--- config.mk ---
export PLATFORM = asap7
export DESIGN_NAME = pll40_period_meter
export DESIGN_NICKNAME = d
export VERILOG_FILES = /design/src/rtl/pll40_pkg.sv /design/src/rtl/pll40_period_meter.sv
export SDC_FILE = /design/constraint.sdc
export NUM_CORES = 1
export LEC_CHECK = 0
export ABC_AREA = 1
export BUFFER_PORTS_ARGS = -buffer_cell BUFx2_ASAP7_75t_R
export CAP_MARGIN = 0
export CELL_PAD_IN_SITES_DETAIL_PLACEMENT = 0
export CELL_PAD_IN_SITES_GLOBAL_PLACEMENT = 1
export CORE_MARGIN = 2.5
export CORE_UTILIZATION = 47
export CORNER = WC
export DETAILED_ROUTE_END_ITERATION = 8
export GPL_TIMING_DRIVEN = 0
export PLACE_DENSITY_LB_ADDON = 0.05
export SLEW_MARGIN = 20
export SYNTH_ARGS = -nofsm -noshare
export SYNTH_HDL_FRONTEND = slang
export SYNTH_SLANG_ARGS = --single-unit
--- constraint.sdc ---
# times in ps, capacitances in fF
create_clock -name clk -period 880 [get_ports clk]
set_clock_uncertainty 5 [all_clocks]
set_input_delay 176 -clock clk [delete_from_list [all_inputs] [get_ports clk]]
set_output_delay 176 -clock clk [all_outputs]
set_load 1 [all_outputs]
--- src/rtl/pll40_pkg.sv ---
// Shared constants, types and helpers for the pll40_core_model PLL40 behavioural model.
package pll40_pkg;

  localparam int DIVQ_MIN         = 1;
  localparam int DIVQ_MAX         = 6;
  localparam int DIVR_W           = 4;
  localparam int DIVF_W           = 7;
  localparam int FILTER_RANGE_W   = 3;
  localparam int FILTER_RANGE_MAX = (1 << FILTER_RANGE_W) - 1;

  localparam string FEEDBACK_SIMPLE = "SIMPLE";
  localparam string PLLOUT_GENCLK   = "GENCLK";

  typedef enum logic [1:0] {
    NCO_OFF,
    NCO_BYPASS,
    NCO_RUN,
    NCO_SAT
  } nco_mode_e;

  // Room for T = P * 2^DIVR_W * 2^DIVQ_MAX plus one increment.
  function automatic int acc_width(input int period_w);
    return period_w + 11;
  endfunction

endpackage

--- src/rtl/pll40_period_meter.sv ---
// Synchronizes the reference clock and measures its period in clk cycles,
// flagging each measurement as valid or saturated (bad).
module pll40_period_meter
  import pll40_pkg::*;
#(
  parameter int PERIOD_W = 16
) (
  input  logic                clk,
  input  logic                rst,
  input  logic                ref_in,
  output logic                ref_sync,
  output logic                meas_valid,
  output logic                meas_bad,
  output logic [PERIOD_W-1:0] p_new
);

  logic                sync1;
  logic                sync2;
  logic                sync3;
  logic                seen_edge;
  logic                ref_rise;
  logic                count_sat;
  logic [PERIOD_W-1:0] count;

  always_ff @(posedge clk) begin
    if (rst) begin
      sync1     <= 1'b0;
      sync2     <= 1'b0;
      sync3     <= 1'b0;
      seen_edge <= 1'b0;
      count     <= '0;
    end else begin
      sync1 <= ref_in;
      sync2 <= sync1;
      sync3 <= sync2;
      if (ref_rise) begin
        count     <= '0;
        seen_edge <= 1'b1;
      end else if (!count_sat) begin
        count <= count + PERIOD_W'(1);
      end
    end
  end

  // The first edge after reset only starts the counter; it has no prior edge to measure against.
  assign ref_rise   = sync2 & ~sync3;
  assign count_sat  = (count == '1);
  assign ref_sync   = sync2;
  assign meas_valid = ref_rise & seen_edge & ~count_sat;
  assign meas_bad   = ref_rise & seen_edge & count_sat;
  assign p_new      = count + PERIOD_W'(1);

endmodule

==> impl_metrics.yaml, run 1 <==
outcome:
  run_status: "finished clean"
clock_tree:
  cts_root_buffer: "BUFx2"
  cts.hold.buffers_added: 0
  insertion_delay_ps: 70
  clk_pin_slew_ps: 56
  htree_levels: 1
  cts.sinks: 20
  cts_tree: "done"
  cts_setup_buffers: 0
  ctsResizeCount: 0
  numCtsBuffers: 3
  cts_buffer_depth: 2
floorplanning:
  core_area_um2: 33.68
  die_w_um: 10.99
  start_util_pct: 50.09
  fp.dieArea_um2: 120.8
  die_h_um: 10.99
  fp-row-count: 21
  io_pins: 22
finish:
  drive_above_1_share_pct: 33.54
  register_area_um2: 5.832
  area_delta_synth_final_pct: 18.32
  multi_input_area_um2: 9.171
  utilization_pct: 59.26
  antennaDiodeCount: 0
  num-fill-cells: 194
  nets: 165
pwr:
  power.net_switching_uw: 8.910
  cellLeakagePower_nw: 263.4
  powerDensity_nw_per_um2: 1825
  peakVddDrop_uv: 558.7
  swShare_pct: 24.46
  sequentialPowerShare_pct: 60.8
  p_int_uw: 27.25
  power_frac_clock_pct: 30.3
  combPwrFrac_pct: 8.9
sta:
  relSlewSlack_pct: 70.67
  min_period_over_period_pct: 75.54
  tns_ps: 0
  slew_viol_final: 0
  setup_viol: 0
  grt_setup_unrepaired: "no"
  period_needed_ps: 664.7
  max_freq_mhz: 1504
  worst_slew_pin_slew_ps: 93.84
  timing.final.hold_violations: 0
logic_synthesis:
  synth_area_um2: 16.87
  yosysWarnings: 1
  syn-instance-count: 136
  synth.largest_area_cell: "DFFHQNx1"
  synth_area_per_cell_um2: 0.1240
  synth_compound_area_share_pct: 14.43
  synth-seq-cells: 20
  synth-seq-area-share_pct: 34.57
  async_flop_share_pct: 0
  yosysMostFrequentCell: "INVx1"
  synth_common_cells: "31 x INVx1, 20 x DFFHQNx1, 19 x NOR2x1"
  synth.distinct_cells: 20
  synthAdderAreaFrac_pct: 0
  syn_nets: 139
  synth_area_leaders: "DFFHQNx1 35%, AOI21x1 11%, NOR2x1 9.9%"
  synth_top_area_share_pct: 34.57
  synth_xor_area_share_pct: 10.46
  synth_comb_area_leader: "simple AND/OR/NAND/NOR gates"
  synth-simple-area-share_pct: 29.47
  synth_ff_type: "DFFHQNx1"
detailed_routing:
  vias: 1026
  antenna_left: 0
  first_pass_iters: 2
  dr_wl_m3_um: 131
  wl_per_cell_um: 1.404
  wl_m4_um: 22
  drc: 0
  via_per_inst: 5.054
  first_iter_violations: 11
  wl_m2_um: 118
  wirelength_um: 285
global_routing:
  gr-usage-m4_pct: 1.708
  grt_overflow: 0
  grt_pass1_vias: 1008
  grt_use_m3_pct: 5.539
  grt_pass1_wl_um: 469
  use_m2_pct: 6.118
  grt_max_degree: 12
  grtUsageTotal_pct: 2.984
  top_usage_layer: "M2"
critical_path:
  crit_type: "reg -> out"
  cp_data_required_time_ps: 699
  crit_fanout: 10
  cp-end-kind: "output pin"
  path_cells: "NOR2x2 -> NAND2x2 -> NOR2x2 -> NAND2x2 -> INVx3 -> NAND2x2 -> BUFx12f -> NOR2x2 -> BUFx2"
  crit_path_start_kind: "flop"
  critical_path_arrival_ps: 484
  slowest_stage: "DFFHQNx1"
  cp_slowest_stage_delay_ps: 123
min_path:
  hp-class: "reg -> reg"
job:
  cap_violations: 0
placement:
  place.gp.congestion: 0.4849
  hpwl_um: 244.1
  io_buffers: 21
==> power by group through the flow <==
| stage | Sequential [mW] | Clock [mW] | Combinational, mW |
|---|---|---|---|
| floorplan | 0.0230 | 0 | 0.00235 |
| global placement | 0.0230 | 0 | 0.00328 |
| detailed placement | 0.0231 | 0 | 0.00331 |
| CTS | 0.0221 | 0.0113 | 0.00332 |
| global route | 0.0222 | 0.0119 | 0.00344 |
| finish | 0.0221 | 0.0111 | 0.00324 |
==> layer usage <==
layer / vias up / part of all wire (%)
M1: 447 / -
M2: 531 / 41
M3: 31 / 46
M4: 17 / 7.7
M5: 0 / 4.6
M6: 0 / 0
M7: - / 0
==> final timing paths <==
path / start / end / slack, ps / depth (start not counted)
setup / recovery: count[0] / meas_bad / 215 / 9
hold / removal: sync1 / ref_sync / 69 / 1
setup reg to reg: count[0] / count[13] / 493 / 8
hold reg to reg: sync1 / ref_sync / 69 / 1
==> through the flow <==
stage	std cells	power (mW)	setup slack, ps	hold slack (ps)	area, um^2
2_1_floorplan	136	0.02537	352.5	65.20	16.87
3_3_place_gp	199	0.02632	302.9	67.27	19.62
3_5_place_dp	199	0.02637	298.5	68.61	19.62
4_1_cts	203	0.03674	210.7	68.63	19.96
5_1_grt	203	0.03755	187.9	70.18	19.96
6_report	203	0.03642	215.3	68.67	19.96
==> flip-flops by register name, indices dropped and copies added (netlist names) <==
register	count
sync3	1
seen_edge	1
ref_sync	1
sync1	1
count	16
==> layout by cell type, fill, tap and decap left out, drive strengths merged <==
| cell | instances |
|---|---|
| NOR3 | 1 |
| NAND3 | 2 |
| AND2 | 6 |
| AOI21 | 16 |
| OAI21 | 4 |
| NOR2 | 22 |
| XOR2 | 10 |
| INV | 33 |
| BUF | 27 |
| XNOR2 | 1 |
| AND3 | 1 |
| DFFHQN | 20 |
| NAND2 | 17 |
| OA21 | 1 |
==> final cells by class <==
cell class                      instances  area share (%)
Sequential cell                        20           29.22
Clock buffer                            4           1.680
Timing Repair Buffer                   21           7.670
Multi-Input combinational cell         81           45.95
Buffer                                  2           1.899
Tap cell                               42           6.136
Inverter                               33           7.451
==> cells by family (layout without fill, tap and decap cells) <==
family	after synthesis	in the layout
compound gates	21	21
simple gates	49	49
xor+xnor	11	11
flops	20	20
buf+inv	35	60
==> critical path: cells and delay by family, from the launching register on <==
kind | cells | cell delay, ps
simple gates | 6 | 193
flops | 1 | 123
buf+inv | 3 | 95
Power figures use the tool's default switching activity.
==> inputs of run 2 (changes only) <==
--- a/config.mk
+++ b/config.mk
@@ -5,13 +5,13 @@
 export SDC_FILE = /design/constraint.sdc
 export NUM_CORES = 1
 export LEC_CHECK = 0
-export ABC_AREA = 1
+export ABC_AREA = 0
 export BUFFER_PORTS_ARGS = -buffer_cell BUFx2_ASAP7_75t_R
 export CAP_MARGIN = 0
 export CELL_PAD_IN_SITES_DETAIL_PLACEMENT = 0
 export CELL_PAD_IN_SITES_GLOBAL_PLACEMENT = 1
 export CORE_MARGIN = 2.5
-export CORE_UTILIZATION = 47
+export CORE_UTILIZATION = 43
 export CORNER = WC
 export DETAILED_ROUTE_END_ITERATION = 8
 export GPL_TIMING_DRIVEN = 0
==> constraint.sdc (replaced) <==
# times in ps, capacitances in fF
create_clock -name clk -period 660 [get_ports clk]
set_clock_uncertainty 5 [all_clocks]
set_input_delay 132 -clock clk [delete_from_list [all_inputs] [get_ports clk]]
set_output_delay 132 -clock clk [all_outputs]
set_load 1 [all_outputs]
==> impl_metrics.yaml, run 2 <==
pwr:
  combPwrFrac_pct: 9.1
  swShare_pct: 24.30
  powerDensity_nw_per_um2: 2718
  peakVddDrop_uv: 2038
  p_int_uw: 35.14
  power_uw: 46.76
  sequentialPowerShare_pct: 62.4
  power_frac_clock_pct: 28.5
  cellLeakagePower_nw: 253.7
  power.net_switching_uw: 11.36
logic_synthesis:
  syn_nets: 96
  synthAdderAreaFrac_pct: 0
  async_flop_share_pct: 0
  synth-seq-area-share_pct: 43.01
  synth-simple-area-share_pct: 20.00
  synth.distinct_cells: 22
  synth_area_leaders: "DFFHQNx1 43%, OA21x2 12%, XOR2x2 12%"
  synth_ff_type: "DFFHQNx1"
  synth_xor_area_share_pct: 13.01
  synth_area_um2: 13.56
  synth-seq-cells: 20
  synth_common_cells: "20 x DFFHQNx1, 16 x OA21x2, 10 x XOR2x2"
  synth_top_area_share_pct: 43.01
  syn-instance-count: 93
  synth_compound_area_share_pct: 18.82
  yosysMostFrequentCell: "DFFHQNx1"
  synth_area_per_cell_um2: 0.1458
  synth.largest_area_cell: "DFFHQNx1"
  yosysWarnings: 1
  synth_comb_area_leader: "simple AND/OR/NAND/NOR gates"
detailed_routing:
  via_per_inst: 5.596
  wl_per_cell_um: 1.596
  first_pass_iters: 3
  antenna_left: 0
  drc: 0
  wirelength_um: 265
  first_iter_violations: 11
  vias: 929
finish:
  largest_reg_flops: 16
  top_register: "count"
  antennaDiodeCount: 0
  final_cells: 166
  mostFrequentLayoutCells: "33 x BUFx2, 20 x DFFHQNx1, 16 x OA21x2"
  nets: 130
  mostFrequentLayoutCell: "BUFx2"
  area_delta_synth_final_pct: 26.89
  num-fill-cells: 182
  drive_above_1_share_pct: 59.52
sta:
  fin_hold_ws_ps: 62.50
  timing.final.hold_violations: 0
  slew_viol_final: 0
  relSlewSlack_pct: 72.83
  min_period_over_period_pct: 97.51
  max_freq_mhz: 1554
  setup_viol: 0
  grt_setup_unrepaired: "no"
  tns_ps: 0
  period_needed_ps: 643.5
  worst_slew_pin_slew_ps: 86.94
clock_tree:
  cts_tree: "done"
  cts.sinks: 20
  cts.hold.buffers_added: 0
  htree_levels: 1
  cts_buffer_depth: 2
  clk_pin_slew_ps: 58
  numCtsBuffers: 3
  cts_root_buffer: "BUFx2"
  insertion_delay_ps: 72
global_routing:
  grt_pass1_wl_um: 400
  grt_max_degree: 13
  grt_pass1_vias: 900
  grtUsageTotal_pct: 2.778
  grt_overflow: 0
job:
  cap_violations: 0
floorplanning:
  die_w_um: 10.62
  fp-row-count: 20
  io_pins: 22
  start_util_pct: 45.14
  die_h_um: 10.62
  core_area_um2: 30.03
  fp.dieArea_um2: 112.7
placement:
  place_inst: 154
  place.gp.congestion: 0.4743
  io_buffers: 21
  hpwl_um: 199.1
critical_path:
  critical_path_arrival_ps: 507
  cp_data_required_time_ps: 523
  r2r_slack_ps: 185
  cp-end-kind: "output pin"
  crit_type: "reg -> out"
  crit_path_start_kind: "flop"
  crit_fanout: 10
outcome:
  run_status: "finished clean"
min_path:
  hp-class: "in -> reg"
-- run 2: final cells by class --
type	instances	area, um^2	area share, %
multi-input cells	63	7.028	40.85
well taps	40	1.166	6.780
inverters	6	0.2624	1.525
plain buffers	4	0.5103	2.966
flip-flops and latches	20	5.832	33.90
clock buffers	3	0.2187	1.271
clock inverters	1	0.07290	0.4237
repair buffers	29	2.114	12.29
-- run 2: cells by family after synthesis --
logic type / after synthesis
DFF: 20
and+or+nand+nor: 28
xor gates and xnor gates: 11
buffers and inverters: 10
AOI/OAI and AO/OA: 24
-- run 2: power groups by stage --
stage,sequential [mW],combinational [mW],clock [mW]
finish,0.0292,0.00426,0.0133
global route,0.0293,0.00449,0.0141
CTS,0.0292,0.00395,0.0136
detailed placement,0.0306,0.00364,0
global placement,0.0306,0.00359,0
floorplan,0.0306,0.00244,0
-- run 2: worst paths after layout --
check | from | endpoint | cells after the start
worst min-delay path | rst | sync3 | 2
worst max-delay path | count[12] | meas_valid | 6
worst min register to register | sync1 | ref_sync | 1
worst max register to register | count[2] | count[14] | 7
-- run 2: per-stage QoR --
step / util (%) / cell area, um^2 / worst slack, ps
final: 57.28 / 17.20 / 16.46
after global routing: 57.28 / 17.20 / 1.588
after CTS: 55.87 / 16.78 / 1.367
after detailed placement: 54.13 / 16.26 / 69.73
after global placement: 54.13 / 16.26 / 66.53
after floorplan: - / 13.56 / 127.5
-- run 2: what timing repair did --
action | in CTS | in global routing
pin swaps | 0 | 1
setup buffers | 3 | 5
endpoints found under the setup margin | 2 | 2
endpoints found under the hold margin | 0 | 0
gates resized for setup | 1 | 1
-- run 2: worst max-delay path, cell delays in order, from the launching register on --
cell      delay (ps)
DFFHQNx1         101
OR5x2            104
OR5x1             81
NOR2x1            50
BUFx6f            48
NOR2x1            19
BUFx2             32
-- run 2: per-layer routing --
| metal | wire [um] | GRT usage (%) | up-vias |
|---|---|---|---|
| M7 | 0 | 0 | - |
| M6 | 0 | 0 | 0 |
| M5 | 9 | 0.7625 | 0 |
| M4 | 36 | 2.980 | 13 |
| M3 | 131 | 5.503 | 45 |
| M2 | 87 | 4.440 | 483 |
| M1 | - | - | 388 |
==> inputs of run 3 (changes only) <==
--- a/config.mk
+++ b/config.mk
@@ -5,13 +5,13 @@
 export SDC_FILE = /design/constraint.sdc
 export NUM_CORES = 1
 export LEC_CHECK = 0
-export ABC_AREA = 0
+export ABC_AREA = 1
 export BUFFER_PORTS_ARGS = -buffer_cell BUFx2_ASAP7_75t_R
 export CAP_MARGIN = 0
 export CELL_PAD_IN_SITES_DETAIL_PLACEMENT = 0
 export CELL_PAD_IN_SITES_GLOBAL_PLACEMENT = 1
 export CORE_MARGIN = 2.5
-export CORE_UTILIZATION = 43
+export CORE_UTILIZATION = 39
 export CORNER = WC
 export DETAILED_ROUTE_END_ITERATION = 8
 export GPL_TIMING_DRIVEN = 0
==> constraint.sdc (replaced) <==
# times in ps, capacitances in fF
create_clock -name clk -period 520 [get_ports clk]
set_clock_uncertainty 5 [all_clocks]
set_input_delay 104 -clock clk [delete_from_list [all_inputs] [get_ports clk]]
set_output_delay 104 -clock clk [all_outputs]
set_load 1 [all_outputs]
==> impl_metrics.yaml, run 3 (same netlist as run 1, synthesis figures left out) <==
critical_path:
  r2r_end: "count[5]"
  critical_path_arrival_ps: 411
  crit_fanout: 2
  reg2regPathDepth: 9
  cp_data_required_time_ps: 411
  cp-end-kind: "output pin"
  r2r_slack_ps: 140
  crit_path_start_kind: "flop"
  crit_type: "reg -> out"
  r2r_start: "count[3]"
floorplanning:
  fp.dieArea_um2: 134.0
  fp-row-count: 23
  io_pins: 22
  die_w_um: 11.58
  core_area_um2: 40.58
  start_util_pct: 41.57
  die_h_um: 11.58
finish:
  drive_above_1_share_pct: 50.26
  area_delta_synth_final_pct: 37.68
  mostFrequentLayoutCell: "BUFx2"
  num-fill-cells: 243
  utilization_pct: 57.24
  largest_reg_flops: 16
  mostFrequentLayoutCells: "46 x BUFx2, 27 x INVx1, 20 x DFFHQNx1"
  final_area_um2: 23.23
  top_register: "count"
  final_cells: 239
  antennaDiodeCount: 0
  nets: 198
detailed_routing:
  wl_per_cell_um: 1.351
  first_pass_iters: 2
  wirelength_um: 323
  via_per_inst: 4.803
  vias: 1148
  first_iter_violations: 13
  drc: 0
  antenna_left: 0
sta:
  timing.final.hold_violations: 0
  max_freq_mhz: 1924
  min_period_over_period_pct: 99.97
  period_needed_ps: 519.9
  setup_viol: 0
  fin_ws_ps: 0.1371
  fin_hold_ws_ps: 43.56
  worst_slew_pin_slew_ps: 79.44
  grt_setup_unrepaired: "yes"
  slew_viol_final: 0
  relSlewSlack_pct: 75.17
  tns_ps: 0
global_routing:
  grtUsageTotal_pct: 3.046
  grt_pass1_wl_um: 524
  grt_pass1_vias: 1155
  grt_overflow: 0
  grt_max_degree: 11
placement:
  hpwl_um: 244.5
  pre_cts_ws_ps: 9.032
  place.gp.congestion: 0.4857
  place_inst: 203
  io_buffers: 21
  postPlaceCellArea_um2: 19.74
clock_tree:
  cts_tree: "done"
  cts.sinks: 20
  insertion_delay_ps: 68
  cts_root_buffer: "BUFx2"
  cts_buffer_depth: 2
  numCtsBuffers: 3
  clk_pin_slew_ps: 52
  htree_levels: 1
min_path:
  hold-path-endpoint: "sync3"
  hp-class: "in -> reg"
  hold_path_startpoint: "rst"
  min_path_cells: 2
job:
  cap_violations: 0
outcome:
  run_status: "finished clean"
pwr:
  peakVddDrop_uv: 1034
  cellLeakagePower_nw: 332.3
  power_uw: 59.12
  powerDensity_nw_per_um2: 2546
-- run 3: changes by cell type in the layout (fill, tap and decap cells not counted), moves of 8 or more --
cell     before  now
AOI21x1       1   16
OR3x1         8    0
BUFx2        33   46
BUFx3         0   11
INVx1         6   27
NOR2x1        4   16
NAND2x1       0   12
OA21x2       16    1
-- run 3: worst max path at each step --
stage,slack [ps],depth (start not counted),endpoint,from
6_report,0.1,7,p_new[4],count[3]
4_1_cts,-5,9,meas_bad,count[0]
2_1_floorplan,65,8,meas_bad,count[0]
3_5_place_dp,9,9,meas_bad,count[0]
5_1_grt,-15,9,meas_bad,count[1]
3_3_place_gp,9,9,meas_bad,count[0]
-- run 3: timing repair --
action,in CTS,in global routing
setup buffers,19,14
cloned,0,0
pin swaps,7,12
setup endpoints to repair,9,9
hold buffers,0,0
gates resized for setup,1,18
-- run 3: power breakdown --
| part | internal [mW] | total, mW | leakage [nW] | switching [mW] |
|---|---|---|---|---|
| clock network | 0.00469 | 0.0154 | 2.83 | 0.0107 |
| logic | 0.00280 | 0.00672 | 278 | 0.00364 |
| registers | 0.0364 | 0.0370 | 51.6 | 0.000544 |
| total | 0.0439 | 0.0591 | 332 | 0.0149 |
-- run 3: worst max-delay path, cell delays in order, from the launching register on --
cell      delay [ps]
DFFHQNx1          96
NOR2x1            49
NAND2x2           28
BUFx2             35
BUFx2             27
BUFx2             28
XOR2x2            49
BUFx2             29
-- run 3: layer usage --
| layer | up-vias | wire (um) | GRT usage (%) |
|---|---|---|---|
| M1 | 509 | - | - |
| M2 | 591 | 125 | 5.902 |
| M3 | 34 | 160 | 6.195 |
| M4 | 14 | 30 | 1.980 |
| M5 | 0 | 6 | 0.7240 |
| M6 | 0 | 0 | 0 |
| M7 | - | 0 | 0 |
-- run 3: area by class of cell --
cell class | count | area [um^2] | share of cell area (%)
Multi-Input combinational cell | 81 | 9.798 | 42.18
Sequential cell | 20 | 5.832 | 25.11
Timing Repair Buffer | 54 | 4.097 | 17.64
Inverter | 33 | 1.560 | 6.717
Tap cell | 46 | 1.341 | 5.775
Buffer | 2 | 0.3791 | 1.632
Clock buffer | 3 | 0.2187 | 0.9416
